File: config.mk
export PLATFORM = asap7
export DESIGN_NAME = via_timer
export DESIGN_NICKNAME = d
export VERILOG_FILES = /design/src/rtl/peripheral_regs.sv /design/src/rtl/down_counter16.sv /design/src/rtl/via_timer.sv
export SDC_FILE = /design/constraint.sdc
export NUM_CORES = 1
export LEC_CHECK = 0
export BUFFER_PORTS_ARGS = -buffer_cell BUFx2_ASAP7_75t_R
export CORE_MARGIN = 1
export CORE_UTILIZATION = 55
export CORNER = BC
export DETAILED_ROUTE_END_ITERATION = 10
export PLACE_DENSITY = 0.83
export SLEW_MARGIN = 10
export SYNTH_ARGS = -nofsm -noshare
export SYNTH_HDL_FRONTEND = slang
export SYNTH_SLANG_ARGS = --single-unit
File: constraint.sdc
# times in ps, capacitances in fF
create_clock -name clk_in -period 170 [get_ports clk_in]
set_input_delay 8.5 -clock clk_in [delete_from_list [all_inputs] [get_ports clk_in]]
set_output_delay 8.5 -clock clk_in [all_outputs]
set_load 3 [all_outputs]
File: src/rtl/peripheral_regs.sv
// Shared register map for the VIA-style timer peripheral.
// Holds the register offsets and the bit positions used in ACR, IFR and IER,
// so that the RTL and any software model agree on a single definition.
package peripheral_regs;

  // Register offsets presented on address[2:0].
  typedef enum logic [2:0] {
    RegT1cl = 3'd0,
    RegT1ch = 3'd1,
    RegT1ll = 3'd2,
    RegT1lh = 3'd3,
    RegAcr  = 3'd4,
    RegIfr  = 3'd5,
    RegIer  = 3'd6,
    RegRsvd = 3'd7
  } via_reg_t;

  // ACR: timer 1 free-run select.
  localparam int unsigned ACR_FREE_RUN = 6;
  // IFR: timer 1 flag and the "any enabled interrupt pending" summary bit.
  localparam int unsigned IFR_T1  = 0;
  localparam int unsigned IFR_IRQ = 7;
  // IER: timer 1 enable and the set/clear control bit on writes.
  localparam int unsigned IER_T1  = 0;
  localparam int unsigned IER_SET = 7;

endpackage

File: src/rtl/down_counter16.sv
// 16-bit down counter with synchronous parallel load.
// Ports:
//   clk_in     - clock, state advances on the rising edge
//   reset      - asynchronous active-high reset, count returns to 16'hFFFF
//   load       - load load_value on this edge instead of decrementing
//   load_value - value taken when load is high
//   count      - current count
//   underflow  - high while count is zero, i.e. the next edge is an underflow edge
module down_counter16 (
  input  logic        clk_in,
  input  logic        reset,
  input  logic        load,
  input  logic [15:0] load_value,
  output logic [15:0] count,
  output logic        underflow
);

  logic [15:0] count_d, count_q;

  // Decrementing from zero wraps to 16'hFFFF, which is the one-shot behaviour.
  always_comb begin
    count_d = count_q - 16'd1;
    if (load) begin
      count_d = load_value;
    end
  end

  always_ff @(posedge clk_in or posedge reset) begin
    if (reset) begin
      count_q <= 16'hFFFF;
    end else begin
      count_q <= count_d;
    end
  end

  assign count     = count_q;
  assign underflow = (count_q == 16'h0000);

endmodule

File: src/rtl/via_timer.sv
// VIA-style timer 1: register decode, latch, interrupt flag and enable.
// Ports:
//   clk_in     - system clock (shared with the CPU)
//   reset      - asynchronous active-high reset
//   cs         - chip select from the address decoder
//   READ_write - bus direction, 0 = read, 1 = write
//   address    - register offset
//   data_in    - write data from the CPU
//   data_out   - read data to the CPU, 8'h00 when not being read
//   nmib       - active-low interrupt request
module via_timer
  import peripheral_regs::*;
(
  input  logic       clk_in,
  input  logic       reset,
  input  logic       cs,
  input  logic       READ_write,
  input  logic [2:0] address,
  input  logic [7:0] data_in,
  output logic [7:0] data_out,
  output logic       nmib
);

  via_reg_t reg_sel;
  logic     wr, rd, wr_t1ch, flag_clr;

  logic [15:0] latch_d, latch_q;
  logic        free_run_d, free_run_q;
  logic        ier_en_d, ier_en_q;
  logic        flag_d, flag_q;
  logic        armed_d, armed_q;

  logic        cnt_load;
  logic [15:0] cnt_load_value;
  logic [15:0] count;
  logic        underflow;

  assign reg_sel = via_reg_t'(address);
  assign wr      = cs & READ_write;
  assign rd      = cs & ~READ_write;
  assign wr_t1ch = wr && (reg_sel == RegT1ch);

  // A T1CH write loads the new value even on an underflow edge.
  assign cnt_load       = wr_t1ch | (underflow & free_run_q);
  assign cnt_load_value = wr_t1ch ? {data_in, latch_q[7:0]} : latch_q;

  down_counter16 u_counter (
    .clk_in     (clk_in),
    .reset      (reset),
    .load       (cnt_load),
    .load_value (cnt_load_value),
    .count      (count),
    .underflow  (underflow)
  );

  assign flag_clr = (rd && (reg_sel == RegT1cl)) ||
                    (wr && (reg_sel == RegT1lh)) ||
                    (wr && (reg_sel == RegIfr) && data_in[IFR_T1]);

  always_comb begin
    latch_d    = latch_q;
    free_run_d = free_run_q;
    ier_en_d   = ier_en_q;
    flag_d     = flag_q;
    armed_d    = armed_q;

    if (wr) begin
      case (reg_sel)
        RegT1cl, RegT1ll: latch_d[7:0]  = data_in;
        RegT1ch, RegT1lh: latch_d[15:8] = data_in;
        RegAcr:           free_run_d    = data_in[ACR_FREE_RUN];
        RegIer: begin
          if (data_in[IER_T1]) begin
            ier_en_d = data_in[IER_SET];
          end
        end
        default: ;
      endcase
    end

    if (flag_clr) begin
      flag_d = 1'b0;
    end
    // Underflow set takes priority over a clear on the same edge; only an
    // armed timer reports, so nothing fires after reset until T1CH is written.
    if (underflow && armed_q) begin
      flag_d = 1'b1;
      if (!free_run_q) begin
        armed_d = 1'b0;
      end
    end
    if (wr_t1ch) begin
      flag_d  = 1'b0;
      armed_d = 1'b1;
    end
  end

  always_ff @(posedge clk_in or posedge reset) begin
    if (reset) begin
      latch_q    <= 16'hFFFF;
      free_run_q <= 1'b0;
      ier_en_q   <= 1'b0;
      flag_q     <= 1'b0;
      armed_q    <= 1'b0;
    end else begin
      latch_q    <= latch_d;
      free_run_q <= free_run_d;
      ier_en_q   <= ier_en_d;
      flag_q     <= flag_d;
      armed_q    <= armed_d;
    end
  end

  always_comb begin
    data_out = 8'h00;
    if (!reset && rd) begin
      case (reg_sel)
        RegT1cl: data_out = count[7:0];
        RegT1ch: data_out = count[15:8];
        RegT1ll: data_out = latch_q[7:0];
        RegT1lh: data_out = latch_q[15:8];
        RegAcr:  data_out[ACR_FREE_RUN] = free_run_q;
        RegIfr: begin
          data_out[IFR_T1]  = flag_q;
          data_out[IFR_IRQ] = flag_q & ier_en_q;
        end
        RegIer: begin
          data_out[IER_SET] = 1'b1;
          data_out[IER_T1]  = ier_en_q;
        end
        default: ;
      endcase
    end
  end

  assign nmib = ~(flag_q & ier_en_q);

endmodule

Yosys cells after proc, flatten, opt, wreduce, memory -nomap -nowiden. Cells that the tools add are included.

Flip-flop bits (word level): 36. Output and inout port bits: 9. Bits of input ports: 15. Word-level logic and storage cells: 56.

Reduce and logical (&&, ||, !) cells: 21. $add $sub $neg: 1. Bitwise logic cells: 7. Mux-type cells: 13. Equal/unequal tests: 7.

Operators by type and width (count): $mux 16 (2); $pmux 5 s4 (1); $logic_not 16->1 (1); $sub 16x1->16 const B (1); $pmux 1 s6 (2); $eq 3x3->1 const B (3); $mux 8 (1); $reduce_and 2->1 (4); $logic_and 1x1->1 (7); $eq 3x2->1 const B (2); $mux 1 (6); $pmux 1 s5 (1); $and 1x1->1 (4); $reduce_or 2->1 (2); $eq 3x1->1 const B (1); $logic_not 3->1 (1); $reduce_and 3->1 (1); $reduce_bool 3->1 (1); $logic_or 1x1->1 (2); $ne 2x2->1 const B (1); $not 1->1 (2); $reduce_bool 2->1 (1); $logic_not 1->1 (1); $or 1x1->1 (1).

Logic depth before layout (Yosys ltp). Gate-level depths: netlist of run 1.

Word-level depth: 8. Mapped depth: 8.

Cells and area by module. From an unflattened synthesis of run 1, not the netlist that was laid out.

Cell total of the unflattened synthesis: 271. Area total of the unflattened synthesis: 36.494 µm².

Modules (own cells, without submodules): via_timer (cells each 165, times used 1, seq. area each 7.582 µm², area an instance 21.695 µm²); down_counter16 (cells each 106, times used 1, seq. area each 6.065 µm², area an instance 14.799 µm²).

Least setup slack after synthesis of run 1. Ideal clock, no wire load.

Path kind: register to register. Start point: register u_counter.count_q[4] (netlist: u_counter.count[4]). End point: register u_counter.count_q[14] (netlist: u_counter.count[14]). Path slack: -27.5 ps. Cell stages (with the launch flop): 6. Clock period less this slack: 197.5 ps. Required time: 155.3 ps. Data arrival time: 182.8 ps. Cell sequence: DFFASRHQNx1 > AND4x2 > AND5x2 > BUFx4f > OA211x2 > AO21x2.

Longest elaborated chain between the ends: 4.

Ends and longest elaborated chain: from (decl) (line down_counter16.sv:18) `logic [15:0] count_d, count_q;`; from (signal assigned) (line down_counter16.sv:32) `count_q <= count_d;`; parallel branches: the longest is 3 deep, another holds $sub 16x1->16; $mux 16 * (line down_counter16.sv:23) `if (load) begin`; named net u_counter.count_d[14] (line down_counter16.sv:18).

Mark *: on every way through the listed nets, which the timed path passes. A chain may end at the register's enable or synchronous reset.

Worst setup path in the final report of run 1.
Start point: register u_counter.count_q[15] (netlist: u_counter.count[15]). End point: output port data_out[7].

Longest elaborated chain between the ends: 2.

Ends and longest elaborated chain: $pmux 1 s6 (line via_timer.sv:117) `case (reg_sel)`; $mux 8 (line via_timer.sv:116) `if (!reset && rd) begin`; to (decl) (line via_timer.sv:20) `output logic [7:0] data_out,`.

No other way between the ends.

==> impl_metrics.env, run 1 <==
export IMPL_ys_seq_area_share_pct=35.6
export IMPL_track_usage_pct=10.3
export IMPL_synth_flop_cell="DFFASRHQNx1"
export IMPL_drtPass1Iterations=4
export IMPL_start_util_pct=57.0
export IMPL_reg2regPathDepth=5
export IMPL_finalCriticalPeriod_ps=191
export IMPL_rsz0062_at_grt="yes"
export IMPL_powerDensity_nw_per_um2=31400
export IMPL_num_vias=3301
export IMPL_path_cells="BUFx3, NOR2x1, AO21x1, AO32x1, OA21x2, BUFx6f"
export IMPL_maxSlewViolCount=0
export IMPL_grt_m2_usage_pct=23.6
export IMPL_io_pin_count=24
export IMPL_relSlewSlack_pct=77.3
export IMPL_end_kind="output port"
export IMPL_critical_path_top_delay_family="compound AO/OA/AOI/OAI gates"
export IMPL_crit_path_start_kind="flop"
export IMPL_ant_nets=0
export IMPL_fmax_ghz=5.22
export IMPL_core_area_um2=67.4
export IMPL_drc_errors=0
export IMPL_hold_depth=3
export IMPL_regArea_um2=13.6
export IMPL_vias_per_cell=7.27
export IMPL_power_net_switching_uw=539
export IMPL_fin_crit_sh_pct=113
export IMPL_busiest_layer="M2"
export IMPL_grt_max_degree=37
export IMPL_rows=30
export IMPL_gr_total_overflow=0
export IMPL_multi_input_area_um2=21.9
export IMPL_combPwrFrac_pct=53.2
export IMPL_die_area_um2=107
export IMPL_die_w_um=10.4
export IMPL_drtIter0Drc=104
export IMPL_clock_skew_ps=4.14
export IMPL_crit_cells=6
export IMPL_n_antenna_cell=0
export IMPL_grt_pass1_wl_mm=1.44
export IMPL_worstMarginPinSlew_ps=72.6
export IMPL_place_inst=411
export IMPL_stdcell_count=454
export IMPL_vdd_drop_max_mv=7.62
export IMPL_use_m3_pct=21.3
export IMPL_grt_pass1_vias=2922
export IMPL_ys_ff_latch=36
export IMPL_port_buffers=23
export IMPL_leakagePower_uw=0.0285
export IMPL_area_growth_pct=28.2
export IMPL_slowest_delay_ps=49
export IMPL_drv_cap=0
export IMPL_root_buffer="BUFx2"
export IMPL_place_ws_ps=-5.46
export IMPL_pwr_share_clk_pct=12.8
export IMPL_path_clk_slew_ps=29
export IMPL_wl_per_cell_um=2.02
export IMPL_yosysWarnings=1
export IMPL_drive_above_1_share_pct=47.5
export IMPL_p_total_uw=1550
export IMPL_clk_latency_ps=41
export IMPL_power_internal_uw=1010
export IMPL_crit_arrival_ps=183
export IMPL_use_m4_pct=2.94
export IMPL_syn_area_um2=38.4
export IMPL_critPathRequiredTime_ps=162
export IMPL_num_fill_cells=320
export IMPL_hpwl_um=651
export IMPL_final_nets=408
export IMPL_slowest_stage="DFFASRHQNx1"
export IMPL_syn_inst=275
export IMPL_layout_setup_ws_ps=-21.4
export IMPL_setup_viol_count_final=26
export IMPL_clock_path_buffers=2
export IMPL_cp_buffers_inverters=2
export IMPL_path_max_fanout=2
export IMPL_synth_avg_cell_area_um2=0.140
export IMPL_hold_violations=0
export IMPL_violations="negative setup slack"
export IMPL_synth_cell_type_count=38
export IMPL_routed_wl_um=916
export IMPL_switching_share_pct=34.8
export IMPL_cts_sinks=36
export IMPL_die_y_um=10.4
export IMPL_crit_type="reg -> out"
export IMPL_gp_congestion=0.559
export IMPL_pwr_share_seq_pct=34.0
export IMPL_min_path_type="in -> reg"
export IMPL_cts_tree="built"
export IMPL_numCtsBuffers=5
export IMPL_status="finished with violations"
export IMPL_ys_async_sr_fraction_pct=100
export IMPL_cts_max_level=2
## cells in the final DEF (no fill, tap or decap), types with 9 or more instances in the layout
master / count
OA21x2: 25
DFFASRHQNx1: 36
TIEHIx1: 36
OR4x1: 9
XNOR2x2: 11
BUFx6f: 11
AND3x1: 12
NAND2x1: 14
BUFx2: 38
AO21x1: 22
AND4x1: 10
OA211x2: 9
OR3x1: 23
OAI21x1: 9
INVx1: 19
BUFx3: 53
## area by class of cell
cell class / count / area share, %
multi-input combinational: 196 / 44.5
sequential: 36 / 27.7
timing repair buffer: 97 / 17.6
tap: 60 / 3.56
tie: 36 / 3.20
inverter: 21 / 1.93
clock buffer: 6 / 1.10
clock inverter: 2 / 0.356
## timing repair
action | CTS | global route
endpoints found under the hold margin | 55 | 0
gates resized for setup | 20 | 1
endpoints found under the setup margin | 25 | 26
hold buffers | 18 | 0
setup buffers | 12 | 5
pin swaps | 19 | 4
## tightest hold or removal path: cells and delay by family
family,cells,cell delay (ps)
buffers and inverters,1,15
AO/OA/AOI/OAI,1,16
AND/OR/NAND/NOR,1,18
## flip-flops by register name (all words and copies together), names as in the netlist
| register | flops |
|---|---|
| latch_q | 16 |
| u_counter.count | 16 |
| armed_q | 1 |
| flag_q | 1 |
| free_run_q | 1 |
| ier_en_q | 1 |
## final timing paths
path / start / end / slack, ps
worst max register to register: u_counter.count[0] / u_counter.count[12] / -19
worst min-delay path: cs / ier_en_q / 3
min in group asynchronous: reset / ier_en_q / 11
worst min register to register: armed_q / armed_q / 39
worst max-delay path: u_counter.count[15] / data_out[7] / -21
max in group asynchronous: reset / latch_q[4] / 115
## power by group through the flow
stage          registers, µW  clock network (µW)  logic [µW]
2_1_floorplan            564                   0         475
3_3_place_gp             537                   0         680
3_5_place_dp             540                   0         687
4_1_cts                  526                 192         787
5_1_grt                  532                 204         843
6_report                 526                 197         822
## cells in the mapped netlist, types with 11 or more instances
library cell  count  share of area (%)
AND3x1           13                3.0
AND4x1           12                3.2
OR3x1            23                5.2
DFFASRHQNx1      36                 36
NAND2x1          14                3.2
AO21x1           23                5.2
XNOR2x2          11                4.6
BUFx2            15                2.8
OA21x2           25                6.6
INVx1            20                2.3
## kinds of logic (layout without fill, tap and decap cells)
family / count (synthesis) / in the layout / share of synthesized area [%]
AO/OA/AOI/OAI: 93 / 93 / 28.6
flip-flops: 36 / 36 / 35.6
AND/OR/NAND/NOR: 90 / 90 / 22.6
buffers and inverters: 42 / 126 / 7.64
other: 1 / 36 / 0.114
XOR/XNOR: 13 / 13 / 5.43
## routing by layer
| layer | routed length (µm) | part of all wire (%) | vias up |
|---|---|---|---|
| M1 | - | - | 1196 |
| M2 | 288 | 31 | 1773 |
| M3 | 474 | 52 | 302 |
| M4 | 129 | 14 | 30 |
| M5 | 23 | 2.5 | 0 |
| M6 | 0 | 0 | 0 |
| M7 | 0 | 0 | - |
## per-stage QoR
| step | hold slack (ps) | TNS [ps] | utilization (%) | instance area, µm² |
|---|---|---|---|---|
| floorplan | 13.4 | -58.7 | - | 40.0 |
| global placement | 27.6 | -26.2 | 66.9 | 45.1 |
| detailed placement | 27.6 | -44.4 | 66.9 | 45.1 |
| CTS | 3.14 | -252 | 72.3 | 48.7 |
| global route | 2.57 | -384 | 73.0 | 49.2 |
| finish | 2.79 | -320 | 73.0 | 49.2 |
Note: power is estimated with default switching activity, not from simulation.
==> run 2, diff against run 1 <==
--- a/config.mk
+++ b/config.mk
@@ -10,6 +10,7 @@
 export CORE_UTILIZATION = 55
 export CORNER = BC
 export DETAILED_ROUTE_END_ITERATION = 10
+export GPL_TIMING_DRIVEN = 0
 export PLACE_DENSITY = 0.83
 export SLEW_MARGIN = 10
 export SYNTH_ARGS = -nofsm -noshare
==> run 2 against run 1 <==
Effect of this change: the flow still finishes with violations (negative setup slack); critical endpoint is now data_out[1]; sequential power rose by 2%; register-to-register slack barely moved; power fell by 1.5%; via count rose by 0.82%; setup slack improved by 1.6 ps; cell count rose by 0.22%; largest power group unchanged; clock-buffer cell count rose by 1; cell area rose by 0.74%; fmax rose by 0.85%; non-clock buffer count rose by 1; core utilization rose by 0.54 points; first-iteration DRC count fell by 15%.
==> impl_metrics.env, run 2 (synthesized netlist as in run 1, its figures left out) <==
export IMPL_rsz0062_at_grt="yes"
export IMPL_hpwl_um=661
export IMPL_vdd_drop_max_mv=7.33
export IMPL_crit_cells=5
export IMPL_num_vias=3328
export IMPL_numCtsBuffers=5
export IMPL_worstMarginPinSlew_ps=94.2
export IMPL_end_kind="output port"
export IMPL_place_area_um2=43.7
export IMPL_grt_pass1_vias=2936
export IMPL_cts_sinks=36
export IMPL_rrSetupSlack_ps=-19
export IMPL_finalCriticalPeriod_ps=190
export IMPL_path_max_fanout=5
export IMPL_grt_m2_usage_pct=25.0
export IMPL_crit_path_frequent_cell="BUFx3"
export IMPL_busiest_layer="M2"
export IMPL_final_cell_mix="BUFx2, BUFx3, DFFASRHQNx1, TIEHIx1, OA21x2"
export IMPL_relSlewSlack_pct=70.5
export IMPL_crit_path_start_kind="flop"
export IMPL_reg2regPathDepth=6
export IMPL_violations="negative setup slack"
export IMPL_layout_setup_ws_ps=-19.8
export IMPL_hold_depth=3
export IMPL_cp_buffers_inverters=2
export IMPL_drtPass1Iterations=4
export IMPL_track_usage_pct=10.9
export IMPL_slowest_stage="DFFASRHQNx1"
export IMPL_drtIter0Drc=88
export IMPL_cts_max_level=2
export IMPL_wl_per_cell_um=2.09
export IMPL_setup_viol_count_final=26
export IMPL_port_buffers=21
export IMPL_critical_path_top_delay_family="flip-flops"
export IMPL_drc_errors=0
export IMPL_crit_type="reg -> out"
export IMPL_maxSlewViolCount=0
export IMPL_rows=30
export IMPL_powerDensity_nw_per_um2=30700
export IMPL_gr_total_overflow=0
export IMPL_path_cells="BUFx3, OR3x1, AO21x1, AOI21x1, BUFx3"
export IMPL_drive_above_1_share_pct=47.1
export IMPL_vias_per_cell=7.31
export IMPL_area_growth_pct=29.1
export IMPL_fmax_ghz=5.27
export IMPL_hold_slack_ps=1.27
export IMPL_min_path_type="in -> reg"
export IMPL_clk_latency_ps=39
export IMPL_drv_cap=0
export IMPL_p_total_uw=1520
export IMPL_r2r_end="u_counter.count[0]"
export IMPL_leakagePower_uw=0.0289
export IMPL_use_m3_pct=23.2
export IMPL_place_ws_ps=-31.3
export IMPL_min_to="latch_q[0]"
export IMPL_routed_wl_um=950
export IMPL_layout_commonest_cell="BUFx2"
export IMPL_ant_nets=0
export IMPL_die_area_um2=107
export IMPL_root_buffer="BUFx2"
export IMPL_start_util_pct=57.0
export IMPL_grt_max_degree=16
export IMPL_clock_skew_ps=3.31
export IMPL_cts_tree="built"
export IMPL_n_antenna_cell=0
export IMPL_setup_tns_ps=-303
export IMPL_num_fill_cells=303
export IMPL_path_clk_slew_ps=26
export IMPL_grt_pass1_wl_mm=1.49
export IMPL_hold_violations=0
export IMPL_slowest_delay_ps=57
export IMPL_crit_arrival_ps=181
export IMPL_die_w_um=10.4
export IMPL_core_area_um2=67.4
export IMPL_r2r_start="u_counter.count[1]"
export IMPL_critPathRequiredTime_ps=162
export IMPL_io_pin_count=24
export IMPL_status="finished with violations"
export IMPL_final_nets=409
export IMPL_gp_congestion=0.590
export IMPL_use_m4_pct=2.27
export IMPL_fin_crit_sh_pct=112
export IMPL_final_cell_area_um2=49.6
export IMPL_min_delay_start="data_in[0]"
export IMPL_die_y_um=10.4
export IMPL_clock_path_buffers=2
run 2: changes by cell type in the layout (fill, tap and decap cells not counted), moves of 2 or more:
cell | before | now
BUFx12f | 0 | 2
BUFx6f | 11 | 9
BUFx3 | 53 | 41
BUFx2 | 38 | 49
INVx4 | 2 | 0
run 2: report_power, final:
part	internal (µW)	leakage, µW	total, µW	switching, µW
Sequential	437	0.00431	538	102
Combinational	477	0.0240	780	303
Clock	95.6	0.000571	205	110
run 2: tightest hold or removal path, cell delays in order:
cell and delay (ps):
BUFx2 11, BUFx2 16, OA21x2 18
run 2: layout make-up:
class	instances	area (µm²)	area share [%]
multi-input combinational	196	21.8	44.0
sequential	36	13.6	27.5
tap	60	1.75	3.53
tie	36	1.57	3.18
inverter	21	0.948	1.91
clock inverter	1	0.0729	0.147
clock buffer	7	0.714	1.44
timing repair buffer	77	6.95	14.0
buffer	21	2.11	4.27
run 2: per-layer routing:
metal,vias to the layer above,wire [µm]
M7,-,0
M6,0,1
M5,4,22
M4,28,116
M3,278,495
M2,1820,313
M1,1198,-
run 2: worst max path at each step:
stage | from | endpoint | slack, ps
finish | u_counter.count[9] | data_out[1] | -20
global route | u_counter.count[9] | data_out[1] | -24
CTS | u_counter.count[9] | data_out[1] | -17
detailed placement | u_counter.count[5] | u_counter.count[13] | -31
global placement | u_counter.count[5] | u_counter.count[13] | -30
floorplan | u_counter.count[4] | u_counter.count[14] | -18
run 2: through the flow:
| step | instances | utilization [%] |
|---|---|---|
| global route | 455 | 73.6 |
| global placement | 391 | 64.2 |
| detailed placement | 393 | 64.9 |
| floorplan | 310 | - |
| finish | 455 | 73.6 |
| CTS | 448 | 72.3 |
run 2: timing repair:
| item | CTS | global route |
|---|---|---|
| setup endpoints to repair | 25 | 26 |
| resized for setup | 12 | 5 |
| hold endpoints to repair | 28 | 0 |
| pin swaps | 25 | 8 |
| hold buffers | 18 | 0 |
| setup buffers | 29 | 7 |
==> run 3, diff against run 2 <==
==> constraint.sdc (replaced) <==
# times in ps, capacitances in fF
create_clock -name clk_in -period 160 [get_ports clk_in]
set_input_delay 8 -clock clk_in [delete_from_list [all_inputs] [get_ports clk_in]]
set_output_delay 8 -clock clk_in [all_outputs]
set_load 3 [all_outputs]
==> run 3 against run 2 <==
Effect of this change: the run still ends with negative setup slack unresolved; clock-buffer cell count did not move; combinational power up 4.2%; sequential share of layout area up 0.16 points; core utilization down 0.43 points; register-to-register slack worse by 7 ps; highest routed layer is now M5.
==> impl_metrics.env, run 3 (synthesized netlist as in run 1, its figures left out) <==
export IMPL_status="finished with violations"
export IMPL_violations="negative setup slack"
export IMPL_final_nets=406
export IMPL_maxSlewViolCount=0
export IMPL_drc_errors=0
export IMPL_ant_nets=0
export IMPL_num_vias=3317
export IMPL_leakagePower_uw=0.0285
export IMPL_n_antenna_cell=0
export IMPL_num_fill_cells=316
export IMPL_relSlewSlack_pct=70.5
export IMPL_core_area_um2=67.4
export IMPL_grt_pass1_wl_mm=1.50
export IMPL_path_clk_slew_ps=26
export IMPL_vdd_drop_max_mv=7.18
export IMPL_die_area_um2=107
export IMPL_crit_type="reg -> out"
export IMPL_reg2regPathDepth=6
export IMPL_place_ws_ps=-41.2
export IMPL_rsz0062_at_grt="yes"
export IMPL_port_buffers=21
export IMPL_end_kind="output port"
export IMPL_clock_skew_ps=3.74
export IMPL_endpoint="data_out[1]"
export IMPL_drive_above_1_share_pct=46.7
export IMPL_numCtsBuffers=5
export IMPL_rrSetupSlack_ps=-26
export IMPL_layout_setup_ws_ps=-28.0
export IMPL_path_max_fanout=5
export IMPL_finalCriticalPeriod_ps=188
export IMPL_final_cell_mix="BUFx2, BUFx3, DFFASRHQNx1, TIEHIx1, OA21x2"
export IMPL_crit_path_frequent_cell="BUFx3"
export IMPL_setup_viol_count_final=26
export IMPL_cts_sinks=36
export IMPL_cts_max_level=2
export IMPL_slowest_delay_ps=57
export IMPL_fin_crit_sh_pct=118
export IMPL_min_path_type="in -> reg"
export IMPL_drtIter0Drc=96
export IMPL_path_cells="BUFx3, OR3x1, AO21x1, AOI21x1, BUFx3"
export IMPL_slowest_stage="DFFASRHQNx1"
export IMPL_io_pin_count=24
export IMPL_crit_path_start_kind="flop"
export IMPL_powerDensity_nw_per_um2=32600
export IMPL_crit_arrival_ps=180
export IMPL_track_usage_pct=10.9
export IMPL_cts_tree="built"
export IMPL_setup_tns_ps=-563
export IMPL_clock_path_buffers=2
export IMPL_cp_startpoint="u_counter.count[9]"
export IMPL_root_buffer="BUFx2"
export IMPL_rows=30
export IMPL_routed_wl_um=946
export IMPL_grt_pass1_vias=2930
export IMPL_hpwl_um=654
export IMPL_gr_total_overflow=0
export IMPL_die_w_um=10.4
export IMPL_hold_violations=0
export IMPL_vias_per_cell=7.34
export IMPL_start_util_pct=57.0
export IMPL_layout_commonest_cell="BUFx2"
export IMPL_grt_max_degree=16
export IMPL_r2r_end="u_counter.count[0]"
export IMPL_fmax_ghz=5.32
export IMPL_critPathRequiredTime_ps=152
export IMPL_r2r_start="u_counter.count[1]"
export IMPL_gp_congestion=0.588
export IMPL_area_growth_pct=28.4
export IMPL_wl_per_cell_um=2.09
export IMPL_drtPass1Iterations=4
export IMPL_worstMarginPinSlew_ps=94.3
export IMPL_die_y_um=10.4
export IMPL_clk_latency_ps=40
export IMPL_drv_cap=0
[run 3: cell type report]
| type | instances | area, µm² | area share (%) |
|---|---|---|---|
| multi-input cells | 196 | 21.8 | 44.2 |
| flip-flops and latches | 36 | 13.6 | 27.7 |
| repair buffers | 75 | 6.75 | 13.7 |
| plain buffers | 20 | 2.03 | 4.11 |
| well taps | 60 | 1.75 | 3.55 |
| tie cells | 36 | 1.57 | 3.20 |
| inverters | 21 | 0.933 | 1.89 |
| clock buffers | 7 | 0.714 | 1.45 |
| clock inverters | 1 | 0.0729 | 0.148 |
[run 3: timing repair]
item	CTS	global route
pin swaps	17	7
hold buffers	18	0
gates resized for setup	12	4
setup endpoints to repair	26	26
setup buffers	26	8
hold endpoints to repair	27	0
[run 3: worst max-delay path: cells and delay by family (launching register included)]
| family | cells | cell delay [ps] |
|---|---|---|
| simple gates | 1 | 19 |
| flops | 1 | 57 |
| buf+inv | 2 | 37 |
| compound gates | 2 | 25 |
[run 3: per-stage QoR]
stage,area [µm²],hold slack [ps],util [%],total power (µW),std cells
after global routing,49.3,2.28,73.1,1640,452
final,49.3,1.90,73.1,1610,452
after CTS,48.5,1.88,72.1,1560,445
after global placement,43.3,27.5,64.2,1170,391
after detailed placement,43.7,27.6,64.9,1190,393
after floorplan,40.0,12.9,-,1100,310
[run 3: worst min-delay path by stage]
stage,startpoint,endpoint,slack [ps],cells past startpoint
finish,cs,ier_en_q,2,3
global route,cs,ier_en_q,2,3
CTS,cs,ier_en_q,2,3
detailed placement,data_in[4],latch_q[12],28,2
global placement,data_in[4],latch_q[12],28,2
floorplan,data_in[2],latch_q[10],13,1
[run 3: report_power, final]
| part | internal [µW] | switching, µW | total (µW) |
|---|---|---|---|
| Sequential | 464 | 109 | 573 |
| Clock | 102 | 121 | 222 |
| Combinational | 492 | 320 | 813 |
| Total | 1060 | 550 | 1610 |
[run 3: metal layers]
layer	GRT usage (%)	up-vias	wire, µm
M1	-	1192	-
M2	24.4	1786	302
M3	22.0	298	468
M4	3.35	41	136
M5	3.56	0	39
M6	0	0	0
M7	0	-	0
